[src/rtl/sine_voice_mixer.sv]
// Mixes NUM_VOICES phase-accumulator lanes into one sample per tick through a single
// time-shared sine ROM: snapshot, scan voices in order, drain the ROM, register outputs.
module sine_voice_mixer #(
  parameter int NUM_VOICES = 8,
  parameter int PHASE_W    = 32,
  parameter int LUT_ADDR_W = 8,
  parameter int OUT_SHIFT  = 5
) (
  input  logic                      clk_in,
  input  logic                      rst_n_in,
  input  logic                      sample_tick_in,
  input  logic [NUM_VOICES-1:0]     gate_in,
  input  logic [PHASE_W-1:0]        phase_in [NUM_VOICES],
  output logic signed [15:0]        sample_out,
  output logic [7:0]                audio_out,
  output logic [3:0]                active_count_out,
  output logic                      sample_valid_out,
  output logic                      busy_out,
  output logic                      overrun_out
);

  localparam int IDX_W = (NUM_VOICES > 1) ? $clog2(NUM_VOICES) : 1;
  localparam int ACC_W = $clog2(NUM_VOICES * 127 + 1) + 1;

  typedef enum logic [1:0] {IDLE, SCAN, DRAIN, OUTPUT} state_e;

  // First quarter wave (k = 0..64) of round(127*sin(2*pi*k/256)); the rest follows by symmetry.
  localparam logic [6:0] QTR [65] = '{
    7'd0,   7'd3,   7'd6,   7'd9,   7'd12,  7'd16,  7'd19,  7'd22,  7'd25,  7'd28,
    7'd31,  7'd34,  7'd37,  7'd40,  7'd43,  7'd46,  7'd49,  7'd51,  7'd54,  7'd57,
    7'd60,  7'd63,  7'd65,  7'd68,  7'd71,  7'd73,  7'd76,  7'd78,  7'd81,  7'd83,
    7'd85,  7'd88,  7'd90,  7'd92,  7'd94,  7'd96,  7'd98,  7'd100, 7'd102, 7'd104,
    7'd106, 7'd107, 7'd109, 7'd111, 7'd112, 7'd113, 7'd115, 7'd116, 7'd117, 7'd118,
    7'd120, 7'd121, 7'd122, 7'd122, 7'd123, 7'd124, 7'd125, 7'd125, 7'd126, 7'd126,
    7'd126, 7'd127, 7'd127, 7'd127, 7'd127
  };

  function automatic logic signed [7:0] sine_lut(input logic [7:0] a);
    logic [6:0] h, qi;
    logic [7:0] mag;
    h   = a[6:0];
    qi  = (h > 7'd64) ? 7'(8'd128 - {1'b0, h}) : h;
    mag = {1'b0, QTR[qi]};
    return a[7] ? -mag : mag;
  endfunction

  state_e                  state_q, state_d;
  logic [NUM_VOICES-1:0]   gate_snap_q;
  logic [LUT_ADDR_W-1:0]   addr_snap_q [NUM_VOICES];
  logic [IDX_W-1:0]        idx_q;
  logic signed [7:0]       rom_q;
  logic                    rd_vld_q, rd_gate_q;
  logic signed [ACC_W-1:0] acc_q;
  logic [3:0]              cnt_q;
  logic signed [15:0]      sample_q;
  logic [7:0]              audio_q;
  logic [3:0]              count_q;
  logic                    valid_q, overrun_q;

  logic                    tick_ok;
  logic signed [ACC_W-1:0] rom_ext, acc_div;
  logic signed [15:0]      acc_ext, sample_d;
  logic [7:0]              audio_d;

  // A tick is taken in IDLE and also on the OUTPUT edge so ticks can run back to back.
  assign tick_ok  = sample_tick_in && (state_q == IDLE || state_q == OUTPUT);
  assign rom_ext  = {{(ACC_W-8){rom_q[7]}}, rom_q};
  assign acc_ext  = {{(16-ACC_W){acc_q[ACC_W-1]}}, acc_q};
  assign sample_d = acc_ext <<< OUT_SHIFT;
  assign acc_div  = acc_q >>> 3;
  assign audio_d  = 8'(acc_div + ACC_W'(128));

  always_ff @(posedge clk_in or negedge rst_n_in) begin
    if (!rst_n_in) state_q <= IDLE;
    else           state_q <= state_d;
  end

  always_comb begin
    state_d = state_q;
    case (state_q)
      IDLE:    if (sample_tick_in) state_d = SCAN;
      SCAN:    if (idx_q == IDX_W'(NUM_VOICES-1)) state_d = DRAIN;
      DRAIN:   state_d = OUTPUT;
      OUTPUT:  state_d = sample_tick_in ? SCAN : IDLE;
      default: state_d = IDLE;
    endcase
  end

  always_comb begin
    busy_out = (state_q == SCAN) || (state_q == DRAIN);
  end

  always_ff @(posedge clk_in or negedge rst_n_in) begin
    if (!rst_n_in) begin
      gate_snap_q <= '0;
      for (int i = 0; i < NUM_VOICES; i++) addr_snap_q[i] <= '0;
      idx_q     <= '0;
      rom_q     <= '0;
      rd_vld_q  <= 1'b0;
      rd_gate_q <= 1'b0;
      acc_q     <= '0;
      cnt_q     <= '0;
      sample_q  <= '0;
      audio_q   <= 8'd128;
      count_q   <= '0;
      valid_q   <= 1'b0;
      overrun_q <= 1'b0;
    end else begin
      valid_q   <= 1'b0;
      // ROM read issued for voice idx_q; its data and gate are consumed one edge later.
      rd_vld_q  <= (state_q == SCAN);
      rd_gate_q <= gate_snap_q[idx_q];
      rom_q     <= sine_lut(addr_snap_q[idx_q]);
      if (state_q == SCAN) idx_q <= idx_q + IDX_W'(1);
      if (tick_ok) begin
        gate_snap_q <= gate_in;
        for (int i = 0; i < NUM_VOICES; i++)
          addr_snap_q[i] <= phase_in[i][PHASE_W-1 -: LUT_ADDR_W];
        acc_q <= '0;
        cnt_q <= '0;
        idx_q <= '0;
      end else if (rd_vld_q && rd_gate_q) begin
        acc_q <= acc_q + rom_ext;
        cnt_q <= cnt_q + 4'd1;
      end
      if (state_q == OUTPUT) begin
        sample_q <= sample_d;
        audio_q  <= audio_d;
        count_q  <= cnt_q;
        valid_q  <= 1'b1;
      end
      if (sample_tick_in && busy_out) overrun_q <= 1'b1;
    end
  end

  assign sample_out       = sample_q;
  assign audio_out        = audio_q;
  assign active_count_out = count_q;
  assign sample_valid_out = valid_q;
  assign overrun_out      = overrun_q;

endmodule

[config.mk]
export PLATFORM = ihp-sg13g2
export DESIGN_NAME = sine_voice_mixer
export DESIGN_NICKNAME = d
export VERILOG_FILES = /design/src/rtl/sine_voice_mixer.sv
export SDC_FILE = /design/constraint.sdc
export NUM_CORES = 1
export LEC_CHECK = 0
export BUFFER_PORTS_ARGS = -buffer_cell sg13g2_buf_2
export CORE_ASPECT_RATIO = 1.5
export CORE_MARGIN = 22
export CORE_UTILIZATION = 50
export CTS_CLUSTER_SIZE = 7
export DETAILED_ROUTE_END_ITERATION = 8
export PLACE_DENSITY = 0.8
export SLEW_MARGIN = 5
export SYNTH_ARGS = -nofsm -noshare
export SYNTH_HDL_FRONTEND = slang
export SYNTH_SLANG_ARGS = --single-unit
[constraint.sdc]
create_clock -name clk_in -period 6 [get_ports clk_in]
set_input_delay 0.6 -clock clk_in [delete_from_list [all_inputs] [get_ports clk_in]]
set_output_delay 0.6 -clock clk_in [all_outputs]
set_load 0.02 [all_outputs]
==> results.ini, run 1 <==
[sta]
clock.fmax_mhz=325
layout_min_cycle_time_ns=3.08
worst_slew_margin_rel=0.844
timing.setup.tns_ns=0
slew_violations=0
final_min_period_over_clock_period=0.513
worst-slew-pin-transition_ns=0.391
fin_skew_ns=0.0120
finalHoldViolations=0
rsz0062_at_grt=false
setup_violations=0
fanout_violations=1
setup_slack_ns=2.92

[global_route]
grt_overflow=0
antenna_found_initial=0
globalRouteTotalUtil=0.0843
grt_pass1_wl_mm=39.9
grt_start_max_net_pins=17
via_count_of_the_first_global_routing_pass=5659

[worst_setup_path]
timing.critical_path.to_type=register
critical_path_peak_fanout=8
crit_chain=buf_1 > mux4_1 > mux2_1 > buf_1 > buf_1 > buf_1 > nor2b_1 > a221oi_1 > o21ai_1 > or3_1 > a221oi_1 > a221oi_1 > and2_1 > a21oi_1
cp.required_ns=6.23
r2r_setup_slk_ns=2.92
timing.setup.critical_path_class=reg2reg
critical_path.reg2reg.startpoint=idx_q[0]
critical_path_most_common_cell=buf_1
worst_r2r_endpoint=rom_q[7]
cp.arrival_ns=3.30
worst_path_cell_with_the_longest_stage_delay=buf_1
startpoint_class_of_the_critical_path=register
worst_r2r_path_depth=14
timing.critical_path.from=idx_q[0]
crit_path_max_incr_delay_ns=0.39
crit_path_end=rom_q[7]

[die]
tapcell.inserted=0
core-area_sq_um=24800
die_area_sq_um=41200
fp-row-count=51
die_h_microns=238
pin_count=298
dieWidth_microns=173
floorplan.initialDensity=0.504

[yosys]
yosys-mux-area-fraction=0.206
synthesis.area_per_instance_sq_um=18.9
ys_types=36
post_synth_xor_area_fraction=0.0348
synth_top_area_frac=0.470
cell_type_with_the_highest_aggregate_area_in_the_netlist=dfrbpq_1
synth-compound-area-share=0.0967
synthTopCellsByCount=dfrbpq_1, mux2_1, nor2_1
synth_simple_gate_area_frac=0.135
most_used_flip_flop_cell_after_synthesis=dfrbpq_1
synth_area_sq_um=12500
seq_area_frac_synth=0.470
number_of_warning_messages_in_the_yosys_log=1
post-synth-top-count-cell=dfrbpq_1
synth.top_cells.by_area=dfrbpq_1, mux2_1, mux4_1, nor2_1, buf_1
ys_seq_elements=120
syn_inst=662
dominant_combinational_cell_family_by_area_after_synthesis=multiplexers

[layout]
final_stage_net_count=1093
n_antenna_cell=0
final_cells=832
synthToLayoutAreaGrowth_pct=19.1
post_layout_utilization_of_the_core=0.601
post_route_cells_drive_above_1_share=0.186

[clock_network]
clk_latency_ns=0.37
cts-root-buf=buf_8
tritoncts=done
clock_sinks=120
post_cts.resized_instances=0
cts_hold_repair.buffers=0
cts_post_setup_buffers_inserted=0
clk_path_buf_depth=3
cts_buffers=49
htree_levels=5
cts.clk_slew.worst_paths_ns=0.03

[outcome]
outcome=finished with violations
failed_checks=fanout limit

[placement]
globalplace.congestion=0.583
placed_cells=775
portBuffers=100
hpwl_mm=19.1
detailedPlace.worstSlack_ns=2.95

[routing]
avgViaCountPerCell=6.85
drt_pre_antenna_iters=5
drc_errors=0
ant_nets=0
wl_mm=25.8
route.detailed.wl_per_inst_microns=31.0
detailedRoute.firstIterationViolations=415
detailroute.via_count=5701

[run]
max_cap_viol=0

[hold_path]
min_path_type=reg2reg

placed cells by master, fill, tap and decap left out, types with 6 or more instances in the layout:
cell / netlist / layout
nand3_1: 6 / 6
buf_1: 45 / 73
a22oi_1: 15 / 15
xor2_1: 11 / 11
a21oi_1: 30 / 30
a21o_1: 15 / 15
o21ai_1: 34 / 34
inv_1: 14 / 22
mux4_1: 18 / 18
nand2_1: 34 / 34
buf_16: 1 / 16
a221oi_1: 16 / 16
nor2b_1: 16 / 16
nor2_1: 65 / 65
dfrbpq_1: 120 / 120
xnor2_1: 19 / 19
nor3_1: 7 / 7
or2_1: 10 / 10
mux2_1: 104 / 104
and2_1: 16 / 16
buf_8: 4 / 33
buf_2: 8 / 100
nand2b_1: 20 / 20
layout make-up:
type	count	area, sq um
Clock buffer	49	1500
Clock inverter	8	43.5
Fill cell	1142	9900
Inverter	15	83.5
Multi-Input combinational cell	462	5910
Sequential cell	120	5880
Tie cell	5	36.3
Timing Repair Buffer	173	1440
registers in the layout, indices dropped and copies added (netlist names), 3 cells and up:
register	flops
rom_q	8
acc_q	11
gate_snap_q	8
sample_out	4
cnt_q	4
addr_snap_q	64
audio_out	8
idx_q	3
active_count_out	4
cells by family after synthesis:
kind of cell / after synthesis
flops: 120
compound gates: 113
simple gates: 197
mux: 122
other cells: 1
buf+inv: 79
xor+xnor: 30
worst min-delay path by stage:
stage	startpoint	to	slack [ns]	cells after the start
5_1_grt	sample_out[7]	sample_out[7]	0.31	2
2_1_floorplan	state_q[1]	state_q[0]	0.29	2
6_report	sample_out[7]	sample_out[7]	0.28	2
4_1_cts	sample_out[7]	sample_out[7]	0.28	2
3_3_place_gp	overrun_out	overrun_out	0.27	1
3_5_place_dp	sample_out[7]	sample_out[7]	0.28	2
worst max-delay path, delay by kind of cell, from the launching register on:
family	cells	cell delay (ns)
buf+inv	4	0.92
compound gates	5	0.72
simple gates	3	0.52
mux	2	0.39
flops	1	0.38
metrics by stage:
| stage | hold slack (ns) | area, sq um |
|---|---|---|
| 2_1_floorplan | 0.295 | 12500 |
| 3_3_place_gp | 0.272 | 13300 |
| 3_5_place_dp | 0.275 | 13300 |
| 4_1_cts | 0.282 | 14900 |
| 5_1_grt | 0.308 | 14900 |
| 6_report | 0.281 | 14900 |
routing by layer:
layer | routed length, microns | global-route usage | up-vias
Metal2 | 13600 | 0.235 | 2630
Metal4 | 2320 | 0.0129 | 6
Metal3 | 9870 | 0.107 | 296
Metal1 | - | - | 2769
Metal5 | 29 | 0 | -
Power of run 1 is not shown: default switching activity piles up to over one toggle a cycle in this logic, so the estimate is an artifact.
==> run 2, diff against run 1 <==
Clock period 6 ns to 3.2 ns, I/O delays scaled along.
==> results.ini, run 2 (synthesis gave the netlist of run 1 again) <==
[global_route]
grt_pass1_wl_mm=40.8  ; +2.4%
globalRouteTotalUtil=0.0863  ; +0.00199
gr-max-usage-layer=Metal2
via_count_of_the_first_global_routing_pass=5730  ; +1.3%
grt_util_metal3=0.110  ; +0.00341
globalRoutemetal2Util=0.243  ; +0.00829
grt_start_max_net_pins=17  ; unchanged
antenna_found_initial=0  ; unchanged
grt_overflow=0  ; unchanged
globalRoutemetal4Util=0.00927  ; -0.00360

[layout]
final_stage_net_count=1097  ; +0.37%
layout_top_registers=addr_snap_q x64, acc_q x11
post_route_cells_drive_above_1_share=0.187  ; +0.000305
most-common-layout-cells=dfrbpq_1, mux2_1, buf_2, buf_1, nor2_1
synthToLayoutAreaGrowth_pct=19.3
n_antenna_cell=0  ; unchanged
top_register=addr_snap_q
layout_commonest_cell=dfrbpq_1
fillerInstances=1178  ; +3.2%
largest_register_ffs=64  ; unchanged

[clock_network]
cts.clk_slew.worst_paths_ns=0.02  ; about the same
cts_post_setup_buffers_inserted=0  ; unchanged
cts_hold_repair.buffers=0  ; unchanged
tritoncts=done
cts_buffers=49  ; unchanged
clock_sinks=120  ; unchanged
clk_latency_ns=0.36  ; about the same
cts-root-buf=buf_8
clk_path_buf_depth=3  ; unchanged
post_cts.resized_instances=0  ; unchanged
htree_levels=5  ; unchanged

[die]
die_h_microns=238  ; unchanged
dieWidth_microns=173  ; unchanged
floorplan.initialDensity=0.504  ; unchanged
pin_count=298  ; unchanged
core-area_sq_um=24800  ; unchanged
fp-row-count=51  ; unchanged
tapcell.inserted=0  ; unchanged
die_area_sq_um=41200  ; unchanged

[worst_setup_path]
critical_path_peak_fanout=8  ; unchanged
r2r_setup_slk_ns=0.43  ; -2.50 ns
timing.setup.critical_path_class=reg2reg
cp.arrival_ns=3.00  ; -0.30 ns
cp.required_ns=3.43  ; -2.80 ns
timing.critical_path.to_type=register
worst_r2r_path_depth=12  ; -2
startpoint_class_of_the_critical_path=register

[sta]
rsz0062_at_grt=false
final_min_period_over_clock_period=0.866  ; +0.354
finalHoldViolations=0  ; unchanged
layout_min_cycle_time_ns=2.77  ; -0.303 ns
worst_slew_margin_rel=0.849  ; +0.00461
timing.setup.tns_ns=0  ; unchanged
slew_violations=0  ; unchanged
fanout_violations=1  ; unchanged
clock.fmax_mhz=361  ; +11%
fin_skew_ns=0.0121  ; +0.0000395 ns
setup_violations=0  ; unchanged
worst-slew-pin-transition_ns=0.379  ; -0.0116 ns

[hold_path]
min_path_type=in2reg
hold-path-cell-count=2  ; unchanged

[routing]
wl_mm=26.4  ; +2.4%
drt_pre_antenna_iters=4  ; -1
detailedRoute.firstIterationViolations=498  ; +20%
drc_errors=0  ; unchanged
avgViaCountPerCell=6.90  ; +0.74%
ant_nets=0  ; unchanged
detailroute.via_count=5771  ; +1.2%
route.detailed.wl_per_inst_microns=31.6  ; +1.9%

[placement]
globalplace.congestion=0.574  ; -1.6%
portBuffers=100  ; unchanged
hpwl_mm=19.5  ; +2.2%

[outcome]
outcome=finished with violations
failed_checks=fanout limit

[run]
max_cap_viol=0  ; unchanged

[run 2: cell types whose count changed in the layout (fill, tap and decap cells not counted), sizes merged]
cell / before / now
buf: 222 / 226
[run 2: final timing paths]
kind | start | endpoint
worst min register to register | sample_out[7] | sample_out[7]
min in group asynchronous | rst_n_in | audio_out[4]
worst max-delay path | idx_q[0] | rom_q[7]
worst max register to register | idx_q[0] | rom_q[7]
max in group asynchronous | rst_n_in | addr_snap_q[17]
worst min-delay path | phase_in[220] | addr_snap_q[52]
[run 2: worst max-delay path, stage by stage (launching register included)]
cell and delay (ns):
dfrbpq_1 0.41, buf_1 0.30, mux4_1 0.31, mux2_1 0.19, buf_1 0.17, nor2b_1 0.23
a221oi_1 0.15, o21ai_1 0.13, or3_1 0.12, a221oi_1 0.13, a221oi_1 0.27, and2_1 0.16
a21oi_1 0.06
[run 2: per-stage QoR]
step	hold WS, ns	area (sq um)	worst slack [ns]	util	cells
after floorplan	0.295	12500	1.25	-	666
after global placement	0.273	13400	0.517	0.540	779
after detailed placement	0.282	13400	0.478	0.540	779
final	0.150	14900	0.427	0.602	836
after CTS	0.121	14900	0.415	0.602	836
after global routing	0.118	14900	0.233	0.602	836
[run 2: layer usage]
metal   vias to the layer above  wire [microns]
Metal1                     2779               -
Metal2                     2679           14500
Metal3                      310            9880
Metal4                        3            2090
Metal5                        -              13
[run 2: final cells by class]
cell class | instances | area (sq um) | area share
clock inverter | 8 | 43.5 | 0.00292
tie | 5 | 36.3 | 0.00243
inverter | 15 | 83.5 | 0.00559
timing repair buffer | 177 | 1470 | 0.0983
clock buffer | 49 | 1500 | 0.101
sequential | 120 | 5880 | 0.394
multi-input combinational | 462 | 5910 | 0.396
Power of run 2 is left out for the same reason.
==> run 3, diff against run 2 <==
--- a/config.mk
+++ b/config.mk
@@ -14,2 +14,3 @@
 export PLACE_DENSITY = 0.8
+export REMOVE_ABC_BUFFERS = 1
 export SLEW_MARGIN = 5
==> constraint.sdc (replaced) <==
create_clock -name clk_in -period 3.2 [get_ports clk_in]
set_input_delay 0.64 -clock clk_in [delete_from_list [all_inputs] [get_ports clk_in]]
set_output_delay 0.64 -clock clk_in [all_outputs]
set_load 0.02 [all_outputs]
==> results.ini, run 3 (synthesis gave the netlist of run 1 again) <==
[outcome]
outcome=finished with violations
failed_checks=fanout limit

[layout]
n_antenna_cell=0  ; unchanged
most-common-layout-cells=dfrbpq_1, mux2_1, buf_2, buf_1, nor2_1
layout_commonest_cell=dfrbpq_1
final_stage_net_count=1097  ; unchanged
fillerInstances=1199  ; +1.8%
top_register=addr_snap_q
post_route_cells_drive_above_1_share=0.190  ; +0.00359
layout_top_registers=addr_snap_q x64, acc_q x11
largest_register_ffs=64  ; unchanged
post_layout_utilization_of_the_core=0.602  ; about the same
synthToLayoutAreaGrowth_pct=19.4  ; about the same

[clock_network]
cts_buffers=49  ; unchanged
clk_latency_ns=0.36  ; about the same
tritoncts=done
cts_post_setup_buffers_inserted=0  ; unchanged
cts_hold_repair.buffers=0  ; unchanged
post_cts.resized_instances=0  ; unchanged
htree_levels=5  ; unchanged
cts.clk_slew.worst_paths_ns=0.02  ; about the same
cts-root-buf=buf_8
clock_sinks=120  ; unchanged
clk_path_buf_depth=3  ; unchanged

[hold_path]
min-delay-start=sample_out[7]
hold-path-endpoint=sample_out[7]
hold-path-cell-count=2  ; unchanged
min_path_type=reg2reg

[worst_setup_path]
critPathTopFamily=buffers and inverters
critical_path_peak_fanout=8  ; unchanged
critical_path_most_common_cell=a221oi_1
worst_r2r_path_depth=14  ; +2
cp.required_ns=3.43  ; about the same
crit_cells=14  ; +2
worst_path_cell_with_the_longest_stage_delay=buf_1
worstPathBufferInverterCount=4  ; +2
timing.setup.critical_path_class=reg2reg
r2r_setup_slk_ns=0.37  ; -0.06 ns
startpoint_class_of_the_critical_path=register
crit_path_max_incr_delay_ns=0.35  ; -0.06 ns
crit_chain=buf_1 > mux4_1 > mux2_1 > buf_2 > buf_2 > buf_1 > nand2b_1 > a221oi_1 > a221oi_1 > and3_1 > a221oi_1 > a221oi_1 > a21oi_2 > xnor2_1
worst_r2r_endpoint=rom_q[5]
cp.arrival_ns=3.07  ; +0.07 ns
critical_path.reg2reg.startpoint=idx_q[0]
timing.critical_path.from=idx_q[0]
timing.critical_path.to_type=register

[sta]
slew_violations=0  ; unchanged
layout_min_cycle_time_ns=2.83  ; +0.0616 ns
fanout_violations=1  ; unchanged
fin_skew_ns=0.0115  ; -0.000606 ns
rsz0062_at_grt=false
worst_slew_margin_rel=0.853  ; +0.00431
timing.setup.tns_ns=0  ; unchanged
final_min_period_over_clock_period=0.886  ; +0.0193
clock.fmax_mhz=353  ; -2.2%
setup_violations=0  ; unchanged
finalHoldViolations=0  ; unchanged
worst-slew-pin-transition_ns=0.369  ; -0.0108 ns

[placement]
hpwl_mm=19.2  ; -1.6%
portBuffers=100  ; unchanged
globalplace.congestion=0.577  ; +0.51%

[routing]
drc_errors=0  ; unchanged
wl_mm=24.6  ; -6.8%
detailedRoute.firstIterationViolations=449  ; -9.8%
drt_pre_antenna_iters=5  ; +1
avgViaCountPerCell=6.73  ; -2.5%
ant_nets=0  ; unchanged
route.detailed.wl_per_inst_microns=29.5  ; -6.8%
detailroute.via_count=5625  ; -2.5%

[run]
max_cap_viol=0  ; unchanged

[die]
die_h_microns=238  ; unchanged
core-area_sq_um=24800  ; unchanged
pin_count=298  ; unchanged
floorplan.initialDensity=0.504  ; unchanged
fp-row-count=51  ; unchanged
dieWidth_microns=173  ; unchanged
tapcell.inserted=0  ; unchanged
die_area_sq_um=41200  ; unchanged

[global_route]
globalRouteTotalUtil=0.0814  ; -0.00496
grt_overflow=0  ; unchanged
grt_start_max_net_pins=17  ; unchanged
grt_pass1_wl_mm=39.0  ; -4.5%
via_count_of_the_first_global_routing_pass=5819  ; +1.6%
antenna_found_initial=0  ; unchanged

## run 3: cell types whose count changed in the layout (fill, tap and decap cells not counted)
cell	previous run	this run
buf_1	76	73
buf_2	101	104
## run 3: final cells by class
class                           instances  area (sq um)  share of cell area
Multi-Input combinational cell        462          5910               0.396
Sequential cell                       120          5880               0.394
Clock buffer                           49          1500               0.101
Timing Repair Buffer                  177          1470              0.0987
Inverter                               15          83.5             0.00559
Clock inverter                          8          43.5             0.00292
Tie cell                                5          36.3             0.00243
## run 3: worst max path at each step
stage	end
after floorplan	addr_snap_q[0]
after global placement	rom_q[5]
after detailed placement	rom_q[4]
after CTS	rom_q[7]
after global routing	rom_q[5]
final	rom_q[5]
## run 3: per-stage QoR
stage	area, sq um	worst slack (ns)	hold slack [ns]	cells
detailed placement	13400	0.449	0.278	779
global placement	13400	0.514	0.272	779
CTS	14900	0.374	0.285	836
global route	14900	0.130	0.292	836
floorplan	11900	-0.538	0.295	602
finish	14900	0.366	0.284	836
## run 3: worst register-to-register path: cells and delay by family, from the launching register on
family                    cells  stage delay (ns)
AOI/OAI and AO/OA             5             0.81
buffers and inverters         4             0.85
xor gates and xnor gates      1             0.10
DFF                           1             0.31
and+or+nand+nor               2             0.26
muxes                         2             0.38
## run 3: routing by layer
metal	global-route usage	wire [microns]	part of all wire
Metal2	0.221	13100	0.53
Metal3	0.112	9730	0.40
Metal4	0.00622	1810	0.074
Metal5	0	21	0.00085
Power of run 3 is left out for the same reason.
